==> src/rtl/bnn_mac_unit.sv <==
// Binary multiply-accumulate: popcount of (window op weights) summed over N_CH beats.
// Define BNN_XNOR_EN for XNOR-popcount (+/-1 networks); default is AND-popcount.
module bnn_mac_unit #(
  parameter int unsigned N_TAPS = 9,
  parameter int unsigned N_CH   = 4,
  parameter int unsigned ACC_W  = 6
) (
  input  logic              clk,
  input  logic              rst_n,
  input  logic              wgt_we,
  input  logic [N_TAPS-1:0] wgt_in,
  input  logic              in_valid,
  output logic              in_ready,
  input  logic [N_TAPS-1:0] in_data,
  output logic              out_valid,
  input  logic              out_ready,
  output logic [ACC_W-1:0]  out_sum,
  output logic              busy
);

  localparam int unsigned CntW = $clog2(N_CH + 1);
  localparam logic [CntW-1:0] LastCnt = CntW'(N_CH);

  // Even taps set, odd taps clear.
  function automatic logic [N_TAPS-1:0] alt_pattern();
    logic [N_TAPS-1:0] w;
    for (int i = 0; i < N_TAPS; i++) begin
      w[i] = ((i % 2) == 0);
    end
    return w;
  endfunction

  localparam logic [N_TAPS-1:0] DefaultWgt = alt_pattern();

  typedef enum logic [1:0] {StIdle, StAccum, StHold} state_e;

  state_e            state_q;
  logic [N_TAPS-1:0] wgt_q;
  logic [ACC_W-1:0]  acc_q;
  logic [CntW-1:0]   ch_cnt_q;
  logic              in_ready_q;
  logic              out_valid_q;
  logic              busy_q;

  logic [N_TAPS-1:0] term;
  logic [ACC_W-1:0]  pop;
  logic [ACC_W-1:0]  acc_sum;
  logic [CntW-1:0]   ch_cnt_inc;
  logic              beat;

  always_comb begin
`ifdef BNN_XNOR_EN
    term = ~(in_data ^ wgt_q);
`else
    term = in_data & wgt_q;
`endif
  end

  always_comb begin
    pop = '0;
    for (int i = 0; i < N_TAPS; i++) begin
      pop = pop + ACC_W'(term[i]);
    end
  end

  assign beat       = in_valid & in_ready_q;
  assign acc_sum    = acc_q + pop;
  assign ch_cnt_inc = ch_cnt_q + CntW'(1);

  always_ff @(posedge clk or negedge rst_n) begin
    if (!rst_n) begin
      state_q     <= StIdle;
      wgt_q       <= DefaultWgt;
      acc_q       <= '0;
      ch_cnt_q    <= '0;
      in_ready_q  <= 1'b1;
      out_valid_q <= 1'b0;
      busy_q      <= 1'b0;
    end else begin
      unique case (state_q)
        StIdle: begin
          // The beat sampled this cycle still sees the old weights.
          if (wgt_we) begin
            wgt_q <= wgt_in;
          end
          if (beat) begin
            acc_q    <= pop;
            ch_cnt_q <= CntW'(1);
            busy_q   <= 1'b1;
            if (N_CH == 1) begin
              state_q     <= StHold;
              in_ready_q  <= 1'b0;
              out_valid_q <= 1'b1;
            end else begin
              state_q <= StAccum;
            end
          end
        end
        StAccum: begin
          if (beat) begin
            acc_q    <= acc_sum;
            ch_cnt_q <= ch_cnt_inc;
            if (ch_cnt_inc == LastCnt) begin
              state_q     <= StHold;
              in_ready_q  <= 1'b0;
              out_valid_q <= 1'b1;
            end
          end
        end
        StHold: begin
          if (out_ready) begin
            state_q     <= StIdle;
            acc_q       <= '0;
            ch_cnt_q    <= '0;
            in_ready_q  <= 1'b1;
            out_valid_q <= 1'b0;
            busy_q      <= 1'b0;
          end
        end
        default: begin
          state_q     <= StIdle;
          acc_q       <= '0;
          ch_cnt_q    <= '0;
          in_ready_q  <= 1'b1;
          out_valid_q <= 1'b0;
          busy_q      <= 1'b0;
        end
      endcase
    end
  end

  assign in_ready  = in_ready_q;
  assign out_valid = out_valid_q;
  assign out_sum   = acc_q;
  assign busy      = busy_q;

endmodule

==> config.mk <==
export PLATFORM = ihp-sg13g2
export DESIGN_NAME = bnn_mac_unit
export DESIGN_NICKNAME = d
export VERILOG_FILES = /design/src/rtl/bnn_mac_unit.sv
export SDC_FILE = /design/constraint.sdc
export NUM_CORES = 1
export LEC_CHECK = 0
export BUFFER_PORTS_ARGS = -buffer_cell sg13g2_buf_2
export CAP_MARGIN = 5
export CORE_MARGIN = 22
export CORE_UTILIZATION = 61
export DETAILED_ROUTE_END_ITERATION = 6
export MAX_ROUTING_LAYER = Metal4
export PLACE_DENSITY = 0.95
export SLEW_MARGIN = 10
export SYNTH_ARGS = -nofsm -noshare
export SYNTH_HDL_FRONTEND = slang
export SYNTH_SLANG_ARGS = --single-unit
==> constraint.sdc <==
create_clock -name clk -period 6.2 [get_ports clk]
set_input_delay 1.24 -clock clk [delete_from_list [all_inputs] [get_ports clk]]
set_output_delay 1.24 -clock clk [all_outputs]
set_load 0.01 [all_outputs]
==> Yosys cells after proc, flatten, opt, wreduce, memory -nomap -nowiden <==
Index checks and enable logic that the tools add are counted.
{ "classes": {"n_addsub": 10, "n_eq_ne": 7, "muxes": 23, "bitwise_logic": 4, "reduce_logical": 6} }
{ "op_table": {"columns": ["operator", "count"], "rows": [
  ["adder 6 x 1 -> 6 bit", 3],
  ["two-way mux 6 bit", 3],
  ["case mux 6 bit (3 select lines)", 1],
  ["AND 9 bit", 1],
  ["two-way mux 3 bit", 3],
  ["case mux 1 bit (3 select lines)", 3],
  ["case mux 3 bit (3 select lines)", 1],
  ["two-way mux 2 bit", 4],
  ["!= test 2 bit (second input constant)", 4],
  ["AND reduction 4 bit", 2],
  ["two-way mux 1 bit", 7],
  ["adder 5 x 1 -> 6 bit", 1],
  ["adder 6 bit", 1],
  ["case mux 2 bit (3 select lines)", 1],
  ["AND reduction 3 bit", 2],
  ["adder 4 x 1 -> 5 bit", 1],
  ["adder 3 x 1 -> 4 bit", 1],
  ["adder 2 x 1 -> 3 bit", 1],
  ["adder 3 x 1 -> 3 bit (second input constant)", 1],
  ["equality test 3 bit (second input constant)", 1],
  ["adder 1 x 1 -> 2 bit", 1],
  ["equality test 2 x 1 -> 1 bit (second input constant)", 1],
  ["equality test 2 bit (second input constant)", 1],
  ["zero test 2 bit", 1],
  ["other kinds (3)", 4]
]} }
{ "word_totals": {"ff_bits": 23, "inputBits": 23, "output_inout_bits": 9, "elab_cells": 57} }

==> Logic depth before layout (Yosys ltp) <==
Gate-level depths: netlist (run 1).
{ "logic_depth": {"depth_word": 12, "depth_mapped": 12, "ltp_nobuf": 11} }

==> Least setup slack after synthesis (run 1) <==
No wires, ideal clock.
{ "synth_path": {"path_kind": "input-to-reg", "startpoint": "input port in_data[1]", "endpoint": "register acc_q[5] (netlist: out_sum[5])", "setup_time_ns": 0.118, "arrival_ns": 2.871, "required_time_ns": 6.082, "path_slack_ns": 3.211, "stages": 11, "n_path_buf": 0, "cell_sequence": "nand2_2 > xor2_1 > xor2_1 > xnor2_1 > mux2_1 > nand4_1 > a22oi_1 > a21oi_2 > o21ai_1 > nand3_1 > mux2_1"} }
{ "synth_between": {"elab_chain_len": 12} }
{ "synth_lines": {"columns": ["item", "line", "source"], "rows": [
  ["start, declared", "14", "input logic [N_TAPS-1:0] in_data,"],
  ["AND 9 bit (*)", "55", "term = in_data & wgt_q;"],
  ["adder 1 x 1 -> 2 bit (*)", "62", "pop = pop + ACC_W'(term[i]);"],
  ["adder 2 x 1 -> 3 bit (*)", "62", null],
  ["adder 3 x 1 -> 4 bit (*)", "62", null],
  ["adder 4 x 1 -> 5 bit (*)", "62", null],
  ["adder 5 x 1 -> 6 bit (*)", "62", null],
  ["adder 6 x 1 -> 6 bit (*) (3 in series)", "62", null],
  ["adder 6 bit", "67", "assign acc_sum = acc_q + pop;"],
  ["two-way mux 6 bit", "100", "if (beat) begin"],
  ["case mux 6 bit (3 select lines) (*)", "80", "unique case (state_q)"],
  ["end signal, assigned", "87", "acc_q <= pop;"],
  ["end signal, assigned", "101", "acc_q <= acc_sum;"],
  ["end, declared", "39", "logic [ACC_W-1:0] acc_q;"]
]} }
Every way passes the cells marked *; elsewhere a longest branch is shown, timed or not. The select of a mux whose other input is x is not followed.
A chain may end at the register's enable or synchronous reset.

==> Final worst setup path (run 1) <==
Same ends and word-level chain as after synthesis.

==> impl_summary.txt, run 1 <==
----------------------------------------------------
[Status]
  Status ... complete, no violations

[GRT]
  Via count of the first global-routing pass ... 1529
  Maximum number of pins on one net before global-route repair ... 9
  Overflow after GRT ... 0
  Total global-route track usage ... 0.0883
  Global-route wire length before repair ... 8960 µm
  Initial antenna violation count ... 0

[Clock tree]
  Total clock buffers created by CTS ... 5
  Maximum buffer depth of the clock tree ... 2
  Clock Sinks ... 23
  Number of buffers inserted by post-CTS setup repair ... 0
  Insertion delay to the later sink of the worst-skew pair ... 200 ps
  CTS tree ... built
  Root buffer selected by CTS ... sg13g2_buf_2
  Hold-fix buffers at CTS ... 0
  H-tree depth reported by CTS ... 2
  Clock input transition at the sequential cells of the worst setup and hold paths ... 60 ps
  Number of cells upsized or downsized after cts ... 0

[Power]
  Highest ir drop seen on vdd ... 2940 µV
  Lkg Pwr ... 107 nW
  Power, Total ... 0.799 mW
  Power density over the cells ... 243 nW/µm²

[STA]
  Pins over their fanout limit ... 0
  Headroom to the max-slew limit ... 0.855
  Final count of pins violating max slew ... 0
  Transition at the pin with the smallest max-transition slack ... 363 ps
  Setup repair after global routing missed its margin ... no
  Final critical path time including I/O delays and setup ... 3110 ps
  Post-layout worst setup margin ... 3090 ps
  Hold violation total from the final report ... 0
  Max Clock Freq ... 0.322 GHz
  Endpoints failing setup ... 0
  Post-route fraction of the period consumed by the critical path ... 0.501
  Worst Clk Skew ... 5.58 ps
  Sum of negative setup slack ... 0 ps
  Hold_ws ... 310 ps

[Hold path]
  Kind of path behind the tightest hold check ... reg -> reg
  Launch instance of the worst min-delay path ... out_valid
  Hold Path End ... out_valid
  Worst hold stages ... 2

[Yosys]
  Number of warnings issued by yosys ... 1
  Commonest register cell after synthesis ... sg13g2_dfrbpq_1
  Xor and xnor area share after synthesis ... 0.0594
  Post-synthesis mux area share ... 0.0502
  Compound-cell area share of the yosys netlist ... 0.197
  Mean post-synth cell area ... 14.0 µm²
  Net Count, Synth ... 233
  Sequential fraction of the synthesis area ... 0.385
  Register bit count reported by yosys ... 23
  Combinational family with the most area after synthesis ... simple AND/OR/NAND/NOR gates
  Yosys cell types ... 30
  Share of synthesized cell area in and, or, nand and nor gates ... 0.271
  Syn Inst Count ... 210
  Post-synthesis instance area ... 2930 µm²

[Die]
  Row cnt ... 18
  Horizontal extent of the die ... 113 µm
  Number of well taps ... 0
  I/O pins ... 32
  Initial cell density of the core ... 0.623
  DIE AREA ... 12800 µm²
  Die Ht ... 113 µm
  Placeable core region ... 4700 µm²

[Critical path]
  Worst-path fanout max ... 8
  Worst reg-to-reg setup slack ... 3940 ps
  Endpoint required time on the critical path ... 6290 ps
  FF-to-FF path depth ... 11
  CP arrival ... 3190 ps
  R2R Path Start ... wgt_q[1]
  Setup CP Type ... in -> reg
  Endpoint class of the critical path ... register
  CP Launch Type ... input port
  Endpoint of the worst-slack reg-to-reg timing path ... out_sum[5]

[Place]
  Final HPWL DP ... 4430 µm
  Port Buf Inserts ... 31
  Final GP Congestion ... 0.607
  Worst setup slack after placement ... 2920 ps

[Layout]
  FILL cells ... 229
  Synthesis-to-finish area growth ... 12.3%
  Share of post-route cells with drive strength above 1 ... 0.179
  Antenna cells ... 0
  Nets ... 275

[Drt]
  Total routed wire length on the Metal2 layer ... 3170 µm
  Pre-Repair DR Iteration Count ... 4
  DRC violation count after routing ... 0
  Vias after detailed routing ... 1581
  Avg WL per Cell ... 22.6 µm
  Total Wirelength ... 5660 µm
  Initial detailed-routing violation count ... 93
  Number of nets with antenna violations after detailed routing ... 0
  Average via count per standard cell ... 6.30
  Total length of routed Metal4 wires ... 273 µm
  Metal3 WL post-DR ... 2220 µm
  Highest metal used ... Metal4

[Run]
  Count of maximum capacitance violations ... 0

----------------------------------------------------
## kinds of logic after synthesis
group	after synthesis
xor+xnor	12
mux	8
simple gates	91
flops	23
buf+inv	18
compound gates	58
## cells in the mapped netlist, types with 2 or more instances
cell	n	area [µm²]
sg13g2_a21oi_1	12	109
sg13g2_nand3_1	12	109
sg13g2_o21ai_1	29	263
sg13g2_mux2_1	7	127
sg13g2_inv_1	12	65.3
sg13g2_nand4_1	4	43.5
sg13g2_nor3_1	5	45.4
sg13g2_dfrbpq_1	23	1130
sg13g2_xnor2_1	9	131
sg13g2_nor2_1	19	138
sg13g2_nand2b_1	6	54.4
sg13g2_xor2_1	3	43.5
sg13g2_a21o_1	6	76.2
sg13g2_nand2_2	2	21.8
sg13g2_a221oi_1	2	29.0
sg13g2_buf_1	5	36.3
sg13g2_nor2b_1	4	36.3
sg13g2_a22oi_1	8	86.8
sg13g2_and2_1	5	45.4
sg13g2_nand2_1	23	167
sg13g2_or3_2	2	29.0
sg13g2_or2_1	3	27.2
sg13g2_and3_1	2	25.4
## registers in the layout, indices dropped and copies added (netlist names)
name       cells
out_valid      1
ch_cnt_q       3
out_sum        6
in_ready       1
wgt_q          9
state_q        2
busy           1
## metrics by stage
step	util	cell area (µm²)	instances
after floorplan	-	2930	210
after global placement	0.689	3240	245
after detailed placement	0.689	3240	245
after CTS	0.699	3290	251
after global routing	0.699	3290	251
final	0.699	3290	251
## report_power, final
part / internal (mW) / switching, mW / total, mW
logic: 0.190 / 0.235 / 0.425
clock network: 0.0167 / 0.0310 / 0.0477
registers: 0.293 / 0.0334 / 0.326
## placed cells by master, fill, tap and decap left out, drive strengths merged, types with 6 or more instances in the layout
cell / instances
a21o: 6
buf: 46
xnor2: 9
dfrbpq: 23
nor2: 19
a21oi: 13
o21ai: 29
mux2: 8
nand2b: 7
nand3: 12
nand2: 25
a22oi: 8
inv: 13
## cell type report
cell class / instances / area [µm²] / area share
clock buffer: 5 / 45.4 / 0.0138
clock inverter: 1 / 5.44 / 0.00165
inverter: 12 / 65.3 / 0.0199
multi-input combinational: 169 / 1690 / 0.515
sequential: 23 / 1130 / 0.343
timing repair buffer: 41 / 354 / 0.108
## worst max-delay path by stage
stage | slack (ps) | startpoint | end
after CTS | 3140 | in_data[1] | out_sum[5]
after global placement | 2980 | in_data[1] | out_sum[5]
after detailed placement | 2920 | in_data[1] | out_sum[5]
after global routing | 2960 | in_data[3] | out_sum[5]
after floorplan | 3210 | in_data[1] | out_sum[5]
final | 3090 | in_data[1] | out_sum[5]
## critical path: stages
cell and delay [ps]:
sg13g2_buf_2 70, sg13g2_nand2_2 30, sg13g2_xor2_1 150, sg13g2_xor2_1 220, sg13g2_xnor2_1 340, sg13g2_mux2_1 180, sg13g2_nand4_1 110, sg13g2_a22oi_1 270
sg13g2_a21oi_2 140, sg13g2_o21ai_1 170, sg13g2_nand3_1 120, sg13g2_mux2_1 150
## per-layer routing
layer | vias to the layer above | track usage
Metal1 | 826 | -
Metal2 | 702 | 0.176
Metal3 | 53 | 0.0884
Metal4 | 0 | 0
Metal5 | - | -
Note: power is estimated with default switching activity, not from simulation.
==> run 2, diff against run 1 <==
--- a/config.mk
+++ b/config.mk
@@ -8,10 +8,10 @@
 export BUFFER_PORTS_ARGS = -buffer_cell sg13g2_buf_2
 export CAP_MARGIN = 5
 export CORE_MARGIN = 22
-export CORE_UTILIZATION = 61
+export CORE_UTILIZATION = 57
 export DETAILED_ROUTE_END_ITERATION = 6
 export MAX_ROUTING_LAYER = Metal4
-export PLACE_DENSITY = 0.95
+export PLACE_DENSITY = 0.92
 export SLEW_MARGIN = 10
 export SYNTH_ARGS = -nofsm -noshare
 export SYNTH_HDL_FRONTEND = slang
==> constraint.sdc (replaced) <==
create_clock -name clk -period 3.1 [get_ports clk]
set_input_delay 0.62 -clock clk [delete_from_list [all_inputs] [get_ports clk]]
set_output_delay 0.62 -clock clk [all_outputs]
set_load 0.01 [all_outputs]
==> run 2 against run 1 <==
  * Critical path depth stayed put
  * Die area is 4.3% higher
  * Combinational power is 97% higher
  * Sequential power is 100% higher
  * Worst setup slack worse by 2500 ps
  * Power is 100% higher
  * Hold slack worse by 23 ps
==> impl_summary.txt, run 2 (synthesized netlist as in run 1, its figures left out) <==
----------------------------------------------------
[Run]
  Count of maximum capacitance violations ... 0 (unchanged)

[Power]
  Power density over the cells ... 488 nW/µm² (+100%)
  Power, Total ... 1.62 mW (+100%)
  Lkg Pwr ... 113 nW (+5.2%)
  Highest ir drop seen on vdd ... 4840 µV (+64%)

[Clock tree]
  Maximum buffer depth of the clock tree ... 2 (unchanged)
  Clock Sinks ... 23 (unchanged)
  CTS tree ... built
  Number of buffers inserted by post-CTS setup repair ... 0 (unchanged)
  Root buffer selected by CTS ... sg13g2_buf_4
  Hold-fix buffers at CTS ... 0 (unchanged)
  H-tree depth reported by CTS ... 2 (unchanged)
  Number of cells upsized or downsized after cts ... 0 (unchanged)
  Insertion delay to the later sink of the worst-skew pair ... 190 ps (about the same)
  Total clock buffers created by CTS ... 5 (unchanged)
  Clock input transition at the sequential cells of the worst setup and hold paths ... 50 ps (about the same)

[Die]
  Initial cell density of the core ... 0.602 (-0.0209)
  I/O pins ... 32 (unchanged)
  Die Ht ... 116 µm (+2.1%)
  Horizontal extent of the die ... 116 µm (+2.1%)
  DIE AREA ... 13400 µm² (+4.3%)
  Placeable core region ... 4870 µm² (+3.5%)
  Number of well taps ... 0 (unchanged)
  Row cnt ... 18 (unchanged)

[STA]
  Setup repair after global routing missed its margin ... no
  Post-route fraction of the period consumed by the critical path ... 0.795
  Headroom to the max-slew limit ... 0.849 (-0.00590)
  Hold violation total from the final report ... 0 (unchanged)
  Max Clock Freq ... 0.406 GHz
  Transition at the pin with the smallest max-transition slack ... 378 ps (+14.8 ps)
  Pins over their fanout limit ... 0 (unchanged)
  Post-layout worst setup margin ... 637 ps (-2460 ps)
  Sum of negative setup slack ... 0 ps (unchanged)
  Hold_ws ... 287 ps (-22.5 ps)
  Final critical path time including I/O delays and setup ... 2460 ps
  Endpoints failing setup ... 0 (unchanged)
  Worst Clk Skew ... 4.79 ps (-0.788 ps)
  Final count of pins violating max slew ... 0 (unchanged)

[Layout]
  Commonest non-fill, non-tap cells in the layout ... 31 x sg13g2_buf_2, 29 x sg13g2_o21ai_1, 23 x sg13g2_nand2_1, 23 x sg13g2_dfrbpq_1, 19 x sg13g2_nor2_1
  Multi-input gate area ... 1690 µm² (unchanged)
  Share of post-route cells with drive strength above 1 ... 0.179 (unchanged)
  Final non-filler cell area ... 3320 µm² (+0.83%)
  Final cell utilization of the core ... 0.682 (-0.0179)
  Flip-flop count of the largest register after layout ... 9 (unchanged)
  Antenna cells ... 0 (unchanged)
  Top reg by flops ... wgt_q
  Most common cell after layout, fill and taps aside ... sg13g2_buf_2
  Post-route non-filler standard cell count ... 251 (unchanged)
  FILL cells ... 265 (+16%)
  Nets ... 275 (unchanged)
  Synthesis-to-finish area growth ... 13.2%
  Combined flip-flop and latch cell area ... 1130 µm² (unchanged)

[GRT]
  Overflow after GRT ... 0 (unchanged)
  Maximum number of pins on one net before global-route repair ... 9 (unchanged)
  Initial antenna violation count ... 0 (unchanged)
  Via count of the first global-routing pass ... 1553 (+1.6%)
  Global-route wire length before repair ... 9060 µm (+1.1%)
  Total global-route track usage ... 0.0825 (-0.00582)

[Status]
  Status ... complete, no violations

[Drt]
  Initial detailed-routing violation count ... 124 (+33%)
  Number of nets with antenna violations after detailed routing ... 0 (unchanged)
  Pre-Repair DR Iteration Count ... 4 (unchanged)
  DRC violation count after routing ... 0 (unchanged)
  Total routed wire length on the Metal2 layer ... 3110 µm (-1.8%)
  Average via count per standard cell ... 6.19 (-1.7%)
  Avg WL per Cell ... 21.7 µm (-3.7%)
  Metal3 WL post-DR ... 2120 µm (-4.6%)
  Total length of routed Metal4 wires ... 223 µm (-18%)
  Total Wirelength ... 5460 µm (-3.7%)
  Vias after detailed routing ... 1554 (-1.7%)

[Critical path]
  Worst-path fanout max ... 8 (unchanged)
  CP Launch Type ... input port
  CP arrival ... 2540 ps (-650 ps)
  Worst reg-to-reg setup slack ... 880 ps (-3060 ps)
  Endpoint required time on the critical path ... 3180 ps (-3110 ps)
  Setup CP Type ... in -> reg
  Cell-by-cell trace of the critical path ... buf_2, nand2_2, xor2_1, xor2_1, xnor2_1, mux2_1, nand4_1, a22oi_1, a21oi_2, o21ai_1, nand3_1, mux2_1
  Cell type of the slowest stage on the worst timing path ... sg13g2_xnor2_1
  Critical path's largest stage delay ... 320 ps (-20 ps)
  Endpoint class of the critical path ... register

[Place]
  Worst setup slack after placement ... 466 ps (-2450 ps)
  Final GP Congestion ... 0.614 (+1.2%)
  Post-placement cell area ... 3240 µm² (unchanged)
  Placed cells ... 245 (unchanged)
  Final HPWL DP ... 4470 µm (+0.96%)
  Port Buf Inserts ... 31 (unchanged)

[Hold path]
  Kind of path behind the tightest hold check ... reg -> reg

----------------------------------------------------
run 2: cell types whose count changed in the layout (fill, tap and decap cells not counted):
cell,before,now
sg13g2_buf_2,36,31
sg13g2_buf_4,0,5
run 2: per-layer routing:
metal | track usage | part of all wire
Metal2 | 0.167 | 0.57
Metal3 | 0.0792 | 0.39
Metal4 | 0.00245 | 0.041
Metal5 | - | 0
run 2: critical path, delay by kind of cell:
kind	cells	cell delay (ps)
buffers and inverters	1	70
AO/OA/AOI/OAI	3	580
XOR/XNOR	3	690
AND/OR/NAND/NOR	3	270
multiplexers	2	330
run 2: area by class of cell:
type	count	area share
timing repair buffer	41	0.107
clock inverter	1	0.00164
clock buffer	5	0.0219
sequential	23	0.340
multi-input combinational	169	0.510
inverter	12	0.0197
run 2: power breakdown:
group	internal [mW]	switching [mW]
Combinational	0.379	0.459
Clock	0.0604	0.0645
Sequential	0.588	0.0669
Total	1.03	0.590
run 2: final timing paths:
kind,startpoint,endpoint,cells after the start
max,in_data[3],out_sum[5],12
min in group asynchronous,rst_n,in_ready,1
min,in_ready,in_ready,2
min reg2reg,in_ready,in_ready,2
max reg2reg,wgt_q[1],out_sum[5],11
max in group asynchronous,rst_n,out_sum[0],3
==> run 3, diff against run 2 <==
==> constraint.sdc (replaced) <==
create_clock -name clk -period 2.5 [get_ports clk]
set_input_delay 0.5 -clock clk [delete_from_list [all_inputs] [get_ports clk]]
set_output_delay 0.5 -clock clk [all_outputs]
set_load 0.01 [all_outputs]
==> run 3 against run 2 <==
  * Clock power increased by 22%
  * Combinational power increased by 26%
  * Core utilization is 0.15 points higher
  * Sequential share of layout area shrank 0.074 points
  * Flip-flop and latch count unchanged
  * Worst setup slack lost 420 ps
  * Die area unchanged
  * Power up 26%
  * Register-to-register slack got worse by 530 ps
  * Clock skew decreased by 1.2 ps
==> impl_summary.txt, run 3 (synthesized netlist as in run 1, its figures left out) <==
----------------------------------------------------
[Status]
  Status ... complete, no violations

[Clock tree]
  Number of buffers inserted by post-CTS setup repair ... 0 (unchanged)
  Root buffer selected by CTS ... sg13g2_buf_4
  Hold-fix buffers at CTS ... 0 (unchanged)
  Number of cells upsized or downsized after cts ... 0 (unchanged)
  Maximum buffer depth of the clock tree ... 2 (unchanged)
  Insertion delay to the later sink of the worst-skew pair ... 190 ps (about the same)
  Clock input transition at the sequential cells of the worst setup and hold paths ... 40 ps (about the same)
  CTS tree ... built
  Clock Sinks ... 23 (unchanged)
  H-tree depth reported by CTS ... 2 (unchanged)
  Total clock buffers created by CTS ... 5 (unchanged)

[Power]
  Lkg Pwr ... 114 nW (+1.2%)
  Highest ir drop seen on vdd ... 13900 µV (+190%)
  Share of power burned in registers ... 0.401 (-0.004)
  Internal ... 1.28 mW (+25%)
  Power density over the cells ... 611 nW/µm² (+25%)
  Gate power share ... 0.524 (+0.006)
  Clock share of power ... 0.075 (-0.002)
  Share of total power consumed by net switching ... 0.369 (+0.00435)
  Net switching power of the design ... 0.750 mW (+27%)

[Place]
  Worst setup slack after placement ... 71.3 ps (-395 ps)
  Port Buf Inserts ... 31 (unchanged)
  Placed cells ... 246 (+0.41%)
  Final HPWL DP ... 4580 µm (+2.5%)
  Final GP Congestion ... 0.614 (about the same)

[Layout]
  Post-route non-filler standard cell count ... 252 (+0.40%)
  FILL cells ... 250 (-5.7%)
  Top reg by flops ... wgt_q
  Antenna cells ... 0 (unchanged)
  Synthesis-to-finish area growth ... 13.4%
  Share of post-route cells with drive strength above 1 ... 0.179 (-0.000711)
  Flip-flop count of the largest register after layout ... 9 (unchanged)
  Commonest non-fill, non-tap cells in the layout ... 31 x sg13g2_buf_2, 29 x sg13g2_o21ai_1, 23 x sg13g2_nand2_1, 23 x sg13g2_dfrbpq_1, 19 x sg13g2_nor2_1
  Most common cell after layout, fill and taps aside ... sg13g2_buf_2
  Final cell utilization of the core ... 0.683 (+0.00149)
  Nets ... 276 (+0.36%)

[Die]
  Placeable core region ... 4870 µm² (unchanged)
  Number of well taps ... 0 (unchanged)
  Horizontal extent of the die ... 116 µm (unchanged)
  Die Ht ... 116 µm (unchanged)
  DIE AREA ... 13400 µm² (unchanged)
  Initial cell density of the core ... 0.602 (unchanged)
  I/O pins ... 32 (unchanged)
  Row cnt ... 18 (unchanged)

[Drt]
  Total Wirelength ... 5560 µm (+1.8%)
  Number of nets with antenna violations after detailed routing ... 0 (unchanged)
  DRC violation count after routing ... 0 (unchanged)
  Metal3 WL post-DR ... 2160 µm (+1.7%)
  Average via count per standard cell ... 6.28 (+1.5%)
  Total length of routed Metal4 wires ... 154 µm (-31%)
  Pre-Repair DR Iteration Count ... 4 (unchanged)
  Highest metal used ... Metal4
  Initial detailed-routing violation count ... 101 (-19%)
  Avg WL per Cell ... 22.0 µm (+1.4%)
  Vias after detailed routing ... 1583 (+1.9%)
  Total routed wire length on the Metal2 layer ... 3240 µm (+4.3%)

[Critical path]
  Endpoint of the worst-slack reg-to-reg timing path ... out_sum[5]
  FF-to-FF path depth ... 11 (unchanged)
  Endpoint class of the critical path ... register
  Worst-path fanout max ... 8 (unchanged)
  CP arrival ... 2360 ps (-180 ps)
  Setup CP Type ... in -> reg
  R2R Path Start ... wgt_q[1]
  CP Launch Type ... input port
  Worst reg-to-reg setup slack ... 350 ps (-530 ps)
  Endpoint required time on the critical path ... 2580 ps (-600 ps)
  Worst setup endpoint ... out_sum[5]
  Start point of the critical path ... in_data[1]

[STA]
  Sum of negative setup slack ... 0 ps (unchanged)
  Final critical path time including I/O delays and setup ... 2280 ps
  Max Clock Freq ... 0.438 GHz
  Post-route fraction of the period consumed by the critical path ... 0.914
  Headroom to the max-slew limit ... 0.854 (+0.00461)
  Post-layout worst setup margin ... 215 ps (-422 ps)
  Pins over their fanout limit ... 0 (unchanged)
  Worst Clk Skew ... 3.56 ps (-1.23 ps)
  Hold violation total from the final report ... 0 (unchanged)
  Setup repair after global routing missed its margin ... no
  Final count of pins violating max slew ... 0 (unchanged)
  Endpoints failing setup ... 0 (unchanged)
  Transition at the pin with the smallest max-transition slack ... 366 ps (-11.5 ps)

[GRT]
  Initial antenna violation count ... 0 (unchanged)
  Overflow after GRT ... 0 (unchanged)
  Global-route wire length before repair ... 8830 µm (-2.5%)
  Total global-route track usage ... 0.0807 (-0.00178)
  Via count of the first global-routing pass ... 1477 (-4.9%)
  Maximum number of pins on one net before global-route repair ... 9 (unchanged)

[Hold path]
  Kind of path behind the tightest hold check ... reg -> reg

[Run]
  Count of maximum capacitance violations ... 0 (unchanged)

----------------------------------------------------
run 3: how the worst min path moves through the flow:
| stage | start | end | cells after the start |
|---|---|---|---|
| floorplan | in_ready | in_ready | 2 |
| global placement | in_ready | in_ready | 2 |
| detailed placement | out_valid | out_valid | 2 |
| CTS | out_valid | out_valid | 2 |
| global route | out_valid | out_valid | 2 |
| finish | out_valid | out_valid | 2 |
run 3: stage by stage:
step / hold WS [ps] / power [mW] / area (µm²)
2_1_floorplan: 262 / 1.62 / 2930
3_3_place_gp: 281 / 1.82 / 3250
3_5_place_dp: 294 / 1.87 / 3250
4_1_cts: 308 / 2.02 / 3320
5_1_grt: 325 / 2.17 / 3320
6_report: 306 / 2.03 / 3320
run 3: worst max-delay path, stage by stage:
cell and delay, ps:
sg13g2_buf_2 70, sg13g2_nand2_2 30, sg13g2_xor2_1 170, sg13g2_xor2_1 230, sg13g2_xnor2_1 270, sg13g2_o21ai_1 210, sg13g2_nand3_1 190, sg13g2_a21oi_1 180
sg13g2_a21oi_2 70, sg13g2_o21ai_1 170, sg13g2_nand3_1 130, sg13g2_mux2_1 150
run 3: cell type report:
class                      instances  area, µm²  share of cell area
multi-input combinational        169       1690               0.509
sequential                        23       1130               0.339
timing repair buffer              42        361               0.109
clock buffer                       5       72.6              0.0218
inverter                          12       65.3              0.0197
clock inverter                     1       5.44             0.00164
run 3: layer usage:
metal   vias up  track usage
Metal1      831            -
Metal2      723        0.166
Metal3       29       0.0773
Metal4        0            0
Metal5        -            -
run 3: power groups by stage:
stage                     Combinational, mW  Sequential [mW]  Clock (mW)
final                                  1.06            0.815       0.152
after global routing                   1.17            0.830       0.168
after CTS                              1.05            0.815       0.156
after detailed placement               1.04            0.821           0
after global placement                 1.00            0.814           0
after floorplan                       0.803            0.813           0
